`src/rtl/fpu_pkg.sv`:
```
// Shared FPU types and constants: op encoding, FCLASS bit positions and decoded operand fields.
package fpu_pkg;

    localparam int unsigned EXP_W  = 8;
    localparam int unsigned MANT_W = 23;

    localparam logic [31:0] FP_CANON_NAN = 32'h7fc00000;

    typedef enum logic [2:0] {
        OpFeq    = 3'd0,
        OpFlt    = 3'd1,
        OpFle    = 3'd2,
        OpFclass = 3'd3,
        OpFmin   = 3'd4,
        OpFmax   = 3'd5
    } fp_op_e;

    localparam int unsigned ClsNegInf  = 0;
    localparam int unsigned ClsNegNorm = 1;
    localparam int unsigned ClsNegSub  = 2;
    localparam int unsigned ClsNegZero = 3;
    localparam int unsigned ClsPosZero = 4;
    localparam int unsigned ClsPosSub  = 5;
    localparam int unsigned ClsPosNorm = 6;
    localparam int unsigned ClsPosInf  = 7;
    localparam int unsigned ClsSNan    = 8;
    localparam int unsigned ClsQNan    = 9;

    typedef struct packed {
        logic sign;
        logic exp_all1;
        logic exp_zero;
        logic mant_zero;
        logic quiet;
    } fp_fields_t;

    function automatic logic fp_is_nan(input fp_fields_t f);
        return f.exp_all1 & ~f.mant_zero;
    endfunction

    function automatic logic fp_is_snan(input fp_fields_t f);
        return fp_is_nan(f) & ~f.quiet;
    endfunction

    function automatic logic fp_is_zero(input fp_fields_t f);
        return f.exp_zero & f.mant_zero;
    endfunction

    function automatic logic [9:0] fp_classify(input fp_fields_t f);
        logic [9:0] c;
        logic       inf;
        logic       sub;
        logic       norm;
        inf  = f.exp_all1 & f.mant_zero;
        sub  = f.exp_zero & ~f.mant_zero;
        norm = ~f.exp_all1 & ~f.exp_zero;
        c             = '0;
        c[ClsNegInf]  = inf & f.sign;
        c[ClsNegNorm] = norm & f.sign;
        c[ClsNegSub]  = sub & f.sign;
        c[ClsNegZero] = fp_is_zero(f) & f.sign;
        c[ClsPosZero] = fp_is_zero(f) & ~f.sign;
        c[ClsPosSub]  = sub & ~f.sign;
        c[ClsPosNorm] = norm & ~f.sign;
        c[ClsPosInf]  = inf & ~f.sign;
        c[ClsSNan]    = fp_is_snan(f);
        c[ClsQNan]    = fp_is_nan(f) & f.quiet;
        return c;
    endfunction

endpackage

```
`src/rtl/fp_field_decode.sv`:
```
// Combinational split of an IEEE-754 single into the flags the compare/classify stage needs.
module fp_field_decode
    import fpu_pkg::*;
(
    input  logic [31:0] val_i,
    output fp_fields_t  fields_o
);

    always_comb begin
        fields_o.sign      = val_i[31];
        fields_o.exp_all1  = &val_i[30:MANT_W];
        fields_o.exp_zero  = ~|val_i[30:MANT_W];
        fields_o.mant_zero = ~|val_i[MANT_W-1:0];
        fields_o.quiet     = val_i[MANT_W-1];
    end

endmodule

```
`src/rtl/fcmp_class.sv`:
```
// Two-stage FP compare / classify / min-max unit with valid-ready on both sides.
// Optional invalid-operation flag output `nv` when FCMP_NV_FLAG_EN is defined.
module fcmp_class
    import fpu_pkg::*;
#(
    parameter int unsigned TAG_W = 4
) (
    input  logic             clk,
    input  logic             rstn,
    input  logic             in_valid,
    output logic             in_ready,
    input  logic [2:0]       op,
    input  logic [TAG_W-1:0] tag_in,
    input  logic [31:0]      x1,
    input  logic [31:0]      x2,
    output logic             out_valid,
    input  logic             out_ready,
    output logic [31:0]      y,
    output logic [TAG_W-1:0] tag_out
`ifdef FCMP_NV_FLAG_EN
    ,
    output logic             nv
`endif
);

    fp_fields_t fa_d, fb_d;

    fp_field_decode u_dec_a (
        .val_i    (x1),
        .fields_o (fa_d)
    );

    fp_field_decode u_dec_b (
        .val_i    (x2),
        .fields_o (fb_d)
    );

    logic             s1_valid_q;
    logic [2:0]       s1_op_q;
    logic [TAG_W-1:0] s1_tag_q;
    logic [31:0]      s1_a_q, s1_b_q;
    fp_fields_t       s1_fa_q, s1_fb_q;

    logic             s2_valid_q;
    logic [31:0]      y_q, y_d;
    logic [TAG_W-1:0] tag_out_q;

    logic s2_load;
    logic accept;

    assign s2_load  = s1_valid_q & (~s2_valid_q | out_ready);
    assign in_ready = ~s1_valid_q | s2_load;
    assign accept   = in_valid & in_ready;

    always_ff @(posedge clk or negedge rstn) begin
        if (!rstn) begin
            s1_valid_q <= 1'b0;
            s1_op_q    <= '0;
            s1_tag_q   <= '0;
            s1_a_q     <= '0;
            s1_b_q     <= '0;
            s1_fa_q    <= '0;
            s1_fb_q    <= '0;
        end else begin
            if (in_ready) begin
                s1_valid_q <= in_valid;
            end
            if (accept) begin
                s1_op_q  <= op;
                s1_tag_q <= tag_in;
                s1_a_q   <= x1;
                s1_b_q   <= x2;
                s1_fa_q  <= fa_d;
                s1_fb_q  <= fb_d;
            end
        end
    end

    logic a_nan, b_nan, any_nan, any_snan;
    logic both_zero, eq, lt, lt_ord;

    always_comb begin
        a_nan     = fp_is_nan(s1_fa_q);
        b_nan     = fp_is_nan(s1_fb_q);
        any_nan   = a_nan | b_nan;
        any_snan  = fp_is_snan(s1_fa_q) | fp_is_snan(s1_fb_q);
        both_zero = fp_is_zero(s1_fa_q) & fp_is_zero(s1_fb_q);
        eq        = (s1_a_q == s1_b_q) | both_zero;
        lt        = (s1_fa_q.sign & ~s1_fb_q.sign & ~both_zero)
                  | (~s1_fa_q.sign & ~s1_fb_q.sign & (s1_a_q[30:0] < s1_b_q[30:0]))
                  | (s1_fa_q.sign & s1_fb_q.sign & (s1_a_q[30:0] > s1_b_q[30:0]));
        // min/max order -0 strictly below +0
        lt_ord    = lt | (both_zero & s1_fa_q.sign & ~s1_fb_q.sign);

        y_d = '0;
        case (s1_op_q)
            OpFeq:    y_d = {31'b0, eq & ~any_nan};
            OpFlt:    y_d = {31'b0, lt & ~any_nan};
            OpFle:    y_d = {31'b0, (lt | eq) & ~any_nan};
            OpFclass: y_d = {22'b0, fp_classify(s1_fa_q)};
            OpFmin, OpFmax: begin
                if (a_nan && b_nan) begin
                    y_d = FP_CANON_NAN;
                end else if (a_nan) begin
                    y_d = s1_b_q;
                end else if (b_nan) begin
                    y_d = s1_a_q;
                end else if (s1_op_q == OpFmin) begin
                    y_d = lt_ord ? s1_a_q : s1_b_q;
                end else begin
                    y_d = lt_ord ? s1_b_q : s1_a_q;
                end
            end
            default:  y_d = '0;
        endcase
    end

`ifdef FCMP_NV_FLAG_EN
    logic nv_q, nv_d;

    always_comb begin
        nv_d = 1'b0;
        case (s1_op_q)
            OpFlt, OpFle:         nv_d = any_nan;
            OpFeq, OpFmin, OpFmax: nv_d = any_snan;
            default:              nv_d = 1'b0;
        endcase
    end

    always_ff @(posedge clk or negedge rstn) begin
        if (!rstn) begin
            nv_q <= 1'b0;
        end else if (s2_load) begin
            nv_q <= nv_d;
        end
    end

    assign nv = nv_q;
`endif

    always_ff @(posedge clk or negedge rstn) begin
        if (!rstn) begin
            s2_valid_q <= 1'b0;
            y_q        <= '0;
            tag_out_q  <= '0;
        end else if (s2_load) begin
            s2_valid_q <= 1'b1;
            y_q        <= y_d;
            tag_out_q  <= s1_tag_q;
        end else if (out_ready) begin
            s2_valid_q <= 1'b0;
        end
    end

    assign out_valid = s2_valid_q;
    assign y         = y_q;
    assign tag_out   = tag_out_q;

endmodule

```
`config.mk`:
```
export PLATFORM = asap7
export DESIGN_NAME = fcmp_class
export DESIGN_NICKNAME = d
export VERILOG_FILES = /design/src/rtl/fpu_pkg.sv /design/src/rtl/fp_field_decode.sv /design/src/rtl/fcmp_class.sv
export SDC_FILE = /design/constraint.sdc
export NUM_CORES = 1
export LEC_CHECK = 0
export ABC_AREA = 0
export ABC_CLOCK_PERIOD_IN_PS = 846
export BUFFER_PORTS_ARGS = -buffer_cell BUFx2_ASAP7_75t_R
export CORE_ASPECT_RATIO = 1.75
export CORE_MARGIN = 1
export CORE_UTILIZATION = 55
export CORNER = TC
export CTS_CLUSTER_DIAMETER = 50
export DETAILED_ROUTE_END_ITERATION = 7
export GPL_TIMING_DRIVEN = 1
export PLACE_DENSITY = 0.83
export SLEW_MARGIN = 25
export SYNTH_ARGS = -nofsm -noshare
export SYNTH_HDL_FRONTEND = slang
export SYNTH_SLANG_ARGS = --single-unit
```
`constraint.sdc`:
```
# times in ps, capacitances in fF
create_clock -name clk -period 846 [get_ports clk]
set_input_delay 169.2 -clock clk [delete_from_list [all_inputs] [get_ports clk]]
set_output_delay 169.2 -clock clk [all_outputs]
set_load 5 [all_outputs]
```
==> flow_metrics.env <==
export IMPL_drtAntennaViolNets=0
export IMPL_syn_to_final_growth_pct=20.6
export IMPL_place_gp_congestion=0.611
export IMPL_ir_worst_vdd_mv=2.25
export IMPL_cts_tree="done"
export IMPL_period_minus_slack_ps=581
export IMPL_critPathMaxFanout=40
export IMPL_die_area_um2=233
export IMPL_ios=113
export IMPL_arrival_ps=642
export IMPL_clk_latency_ps=84
export IMPL_cts_setup_buffers=0
export IMPL_setup_viol=0
export IMPL_final_cells=1046
export IMPL_m4_usage=0.0310
export IMPL_synth_comb_area_leader="simple AND/OR/NAND/NOR gates"
export IMPL_htree_levels=4
export IMPL_yosysUniqueCellTypes=32
export IMPL_numPortBuffers=112
export IMPL_vias_per_cell=6.95
export IMPL_rows=64
export IMPL_grt_max_degree=69
export IMPL_synth_avg_cell_area_um2=0.138
export IMPL_clockRootBuffer="BUFx4"
export IMPL_clk_transition_reported_paths_ps=15
export IMPL_cts_hold_fix_buffers=0
export IMPL_worst_pin_slew_ps=223
export IMPL_numCtsBuffers=17
export IMPL_fp_coreArea_um2=172
export IMPL_grt_ovfl_total=0
export IMPL_postRouteWirelength_mm=2.15
export IMPL_die_h_um=19.4
export IMPL_synth_adder_area_share=0.00686
export IMPL_maxSlewHeadroom=0.302
export IMPL_grt_pass1_wl_mm=3.35
export IMPL_synthTopCellsByCount="115 x DFFASRHQNx1, 109 x INVx1, 82 x AO21x1"
export IMPL_gr_usage_m2=0.228
export IMPL_nets=980
export IMPL_crit_required_ps=907
export IMPL_place_area_um2=110
export IMPL_yosysTopAreaCell="DFFASRHQNx1"
export IMPL_fin_tns_setup_ps=0
export IMPL_synth_top_area_frac=0.456
export IMPL_dp_hpwl_mm=1.63
export IMPL_worstSetupEndpointType="flip-flop"
export IMPL_synthMostInstantiatedCell="DFFASRHQNx1"
export IMPL_p_per_area_mw_per_mm2=4680
export IMPL_clockBufferDepth=2
export IMPL_cts_resized_gates=0
export IMPL_busiest_layer="M3"
export IMPL_ys_top_cells_by_area="DFFASRHQNx1 46%, AO21x1 7.5%, AND3x1 6.5%"
export IMPL_fin_skew_ps=6.83
export IMPL_drtIter0Drc=232
export IMPL_max_cap_viol_count=0
export IMPL_min_path_type="flip-flop to flip-flop"
export IMPL_n_antenna_cell=0
export IMPL_dp_cells=1014
export IMPL_synth_xor_area_frac=0.0407
export IMPL_syn_inst=692
export IMPL_grt_usage=0.115
export IMPL_synth_ff_latch_count=115
export IMPL_power_leakage_uw=0.0741
export IMPL_clock_sinks=115
export IMPL_vias=7270
export IMPL_hold_viol=0
export IMPL_m3_usage=0.261
export IMPL_crit_type="flip-flop to flip-flop"
export IMPL_rsz0062_at_grt="no"
export IMPL_synthArstFlopShare=1.00
export IMPL_maxSlewViolCount=0
export IMPL_wl_per_cell_um=2.06
export IMPL_syn_cell_area_um2=95.6
export IMPL_fmax_mhz=1720
export IMPL_yosys_most_used_dff="DFFASRHQNx1"
export IMPL_die_w_um=12.0
export IMPL_fin_area_um2=115
export IMPL_synth_compound_area_frac=0.201
export IMPL_layout_drive_gt1_share=0.245
export IMPL_start_util=0.557
export IMPL_final_period_utilization=0.686
export IMPL_firstDrtPassIters=4
export IMPL_drc_errors=0
export IMPL_status="completed"
export IMPL_grt_pass1_vias=6816
export IMPL_yosysWarningCount=1
export IMPL_yosysSeqAreaShare=0.456
export IMPL_cp_start_kind="flip-flop"
export IMPL_yosys_area_share_simple=0.214
-- through the flow --
stage               worst slack, ps  utilization  power (uW)  hold WS (ps)
floorplan                       387            -         329          54.0
global placement                277        0.641         362          56.9
detailed placement              271        0.641         364          57.7
CTS                             271        0.671         539          57.4
global route                    251        0.671         554          59.4
finish                          265        0.671         540          57.2
-- metal layers --
metal  share of wire  routed length (um)  vias to the layer above
M1                 -                   -                     2710
M7                 0                   0                        -
M4              0.10                 224                       73
M5             0.035                  75                        2
M6                 0                   0                        0
M3              0.56                1210                      525
M2              0.30                 640                     3960
-- layout make-up --
class	count	area (um2)
inverters	109	4.77
fillers	923	56.4
clock buffers	19	3.72
flip-flops and latches	115	43.6
tie cells	115	5.03
multi-input cells	429	44.2
well taps	128	3.73
repair buffers	118	8.76
clock inverters	13	1.44
-- layout by cell type, fill, tap and decap left out, types with 20 or more instances in the layout --
cell type / count
OR4x1: 24
AO21x1: 82
NOR2x1: 24
AO32x1: 20
NAND2x1: 38
INVx1: 109
OAI21x1: 20
TIEHIx1: 115
AND3x1: 71
DFFASRHQNx1: 115
BUFx2: 111
-- power breakdown --
group          total (uW)  switching, uW  internal, uW  leakage, uW
Combinational         183            105          78.0       0.0480
Sequential            180           22.6           157       0.0190
Clock                 177           78.4          98.7      0.00701
Total                 540            206           334       0.0741
-- state kept, by name, summed over array words and instances, names as in the netlist --
register    count
tag_out         4
s1_a_q         32
s1_fb_q         3
out_valid       1
s1_b_q         32
s1_op_q         3
s1_tag_q        4
s1_fa_q         3
s1_valid_q      1
y              32
-- worst max-delay path, cell delays in order, from the launching register on --
cell and delay [ps]:
DFFASRHQNx1 77, XNOR2x1 29, AND4x1 48, AND4x2 48
AND5x2 41, OA21x2 25, OR4x1 26, OR4x1 25
AND5x2 106, BUFx3 72, OR3x1 27, AO32x1 24
-- logic make-up (layout without fill, tap and decap cells) --
logic type / Yosys count / after routing
compound gates: 180 / 180
xor+xnor: 24 / 24
fa+ha+maj: 5 / 5
buf+inv: 147 / 259
flops: 115 / 115
other cells: 1 / 115
simple gates: 220 / 220
-- path summary, 6_finish.rpt --
| check | start | end | slack, ps | cells past startpoint |
|---|---|---|---|---|
| max in group asynchronous | rstn | s1_a_q[10] | 580 | 2 |
| setup reg to reg | s1_a_q[30] | y[26] | 265 | 11 |
| min in group asynchronous | rstn | tag_out[1] | 104 | 1 |
| hold reg to reg | y[16] | y[16] | 57 | 1 |
| hold / removal | y[16] | y[16] | 57 | 1 |
| setup / recovery | s1_a_q[30] | y[26] | 265 | 11 |
No activity file was read; power rests on OpenSTA's default activity.
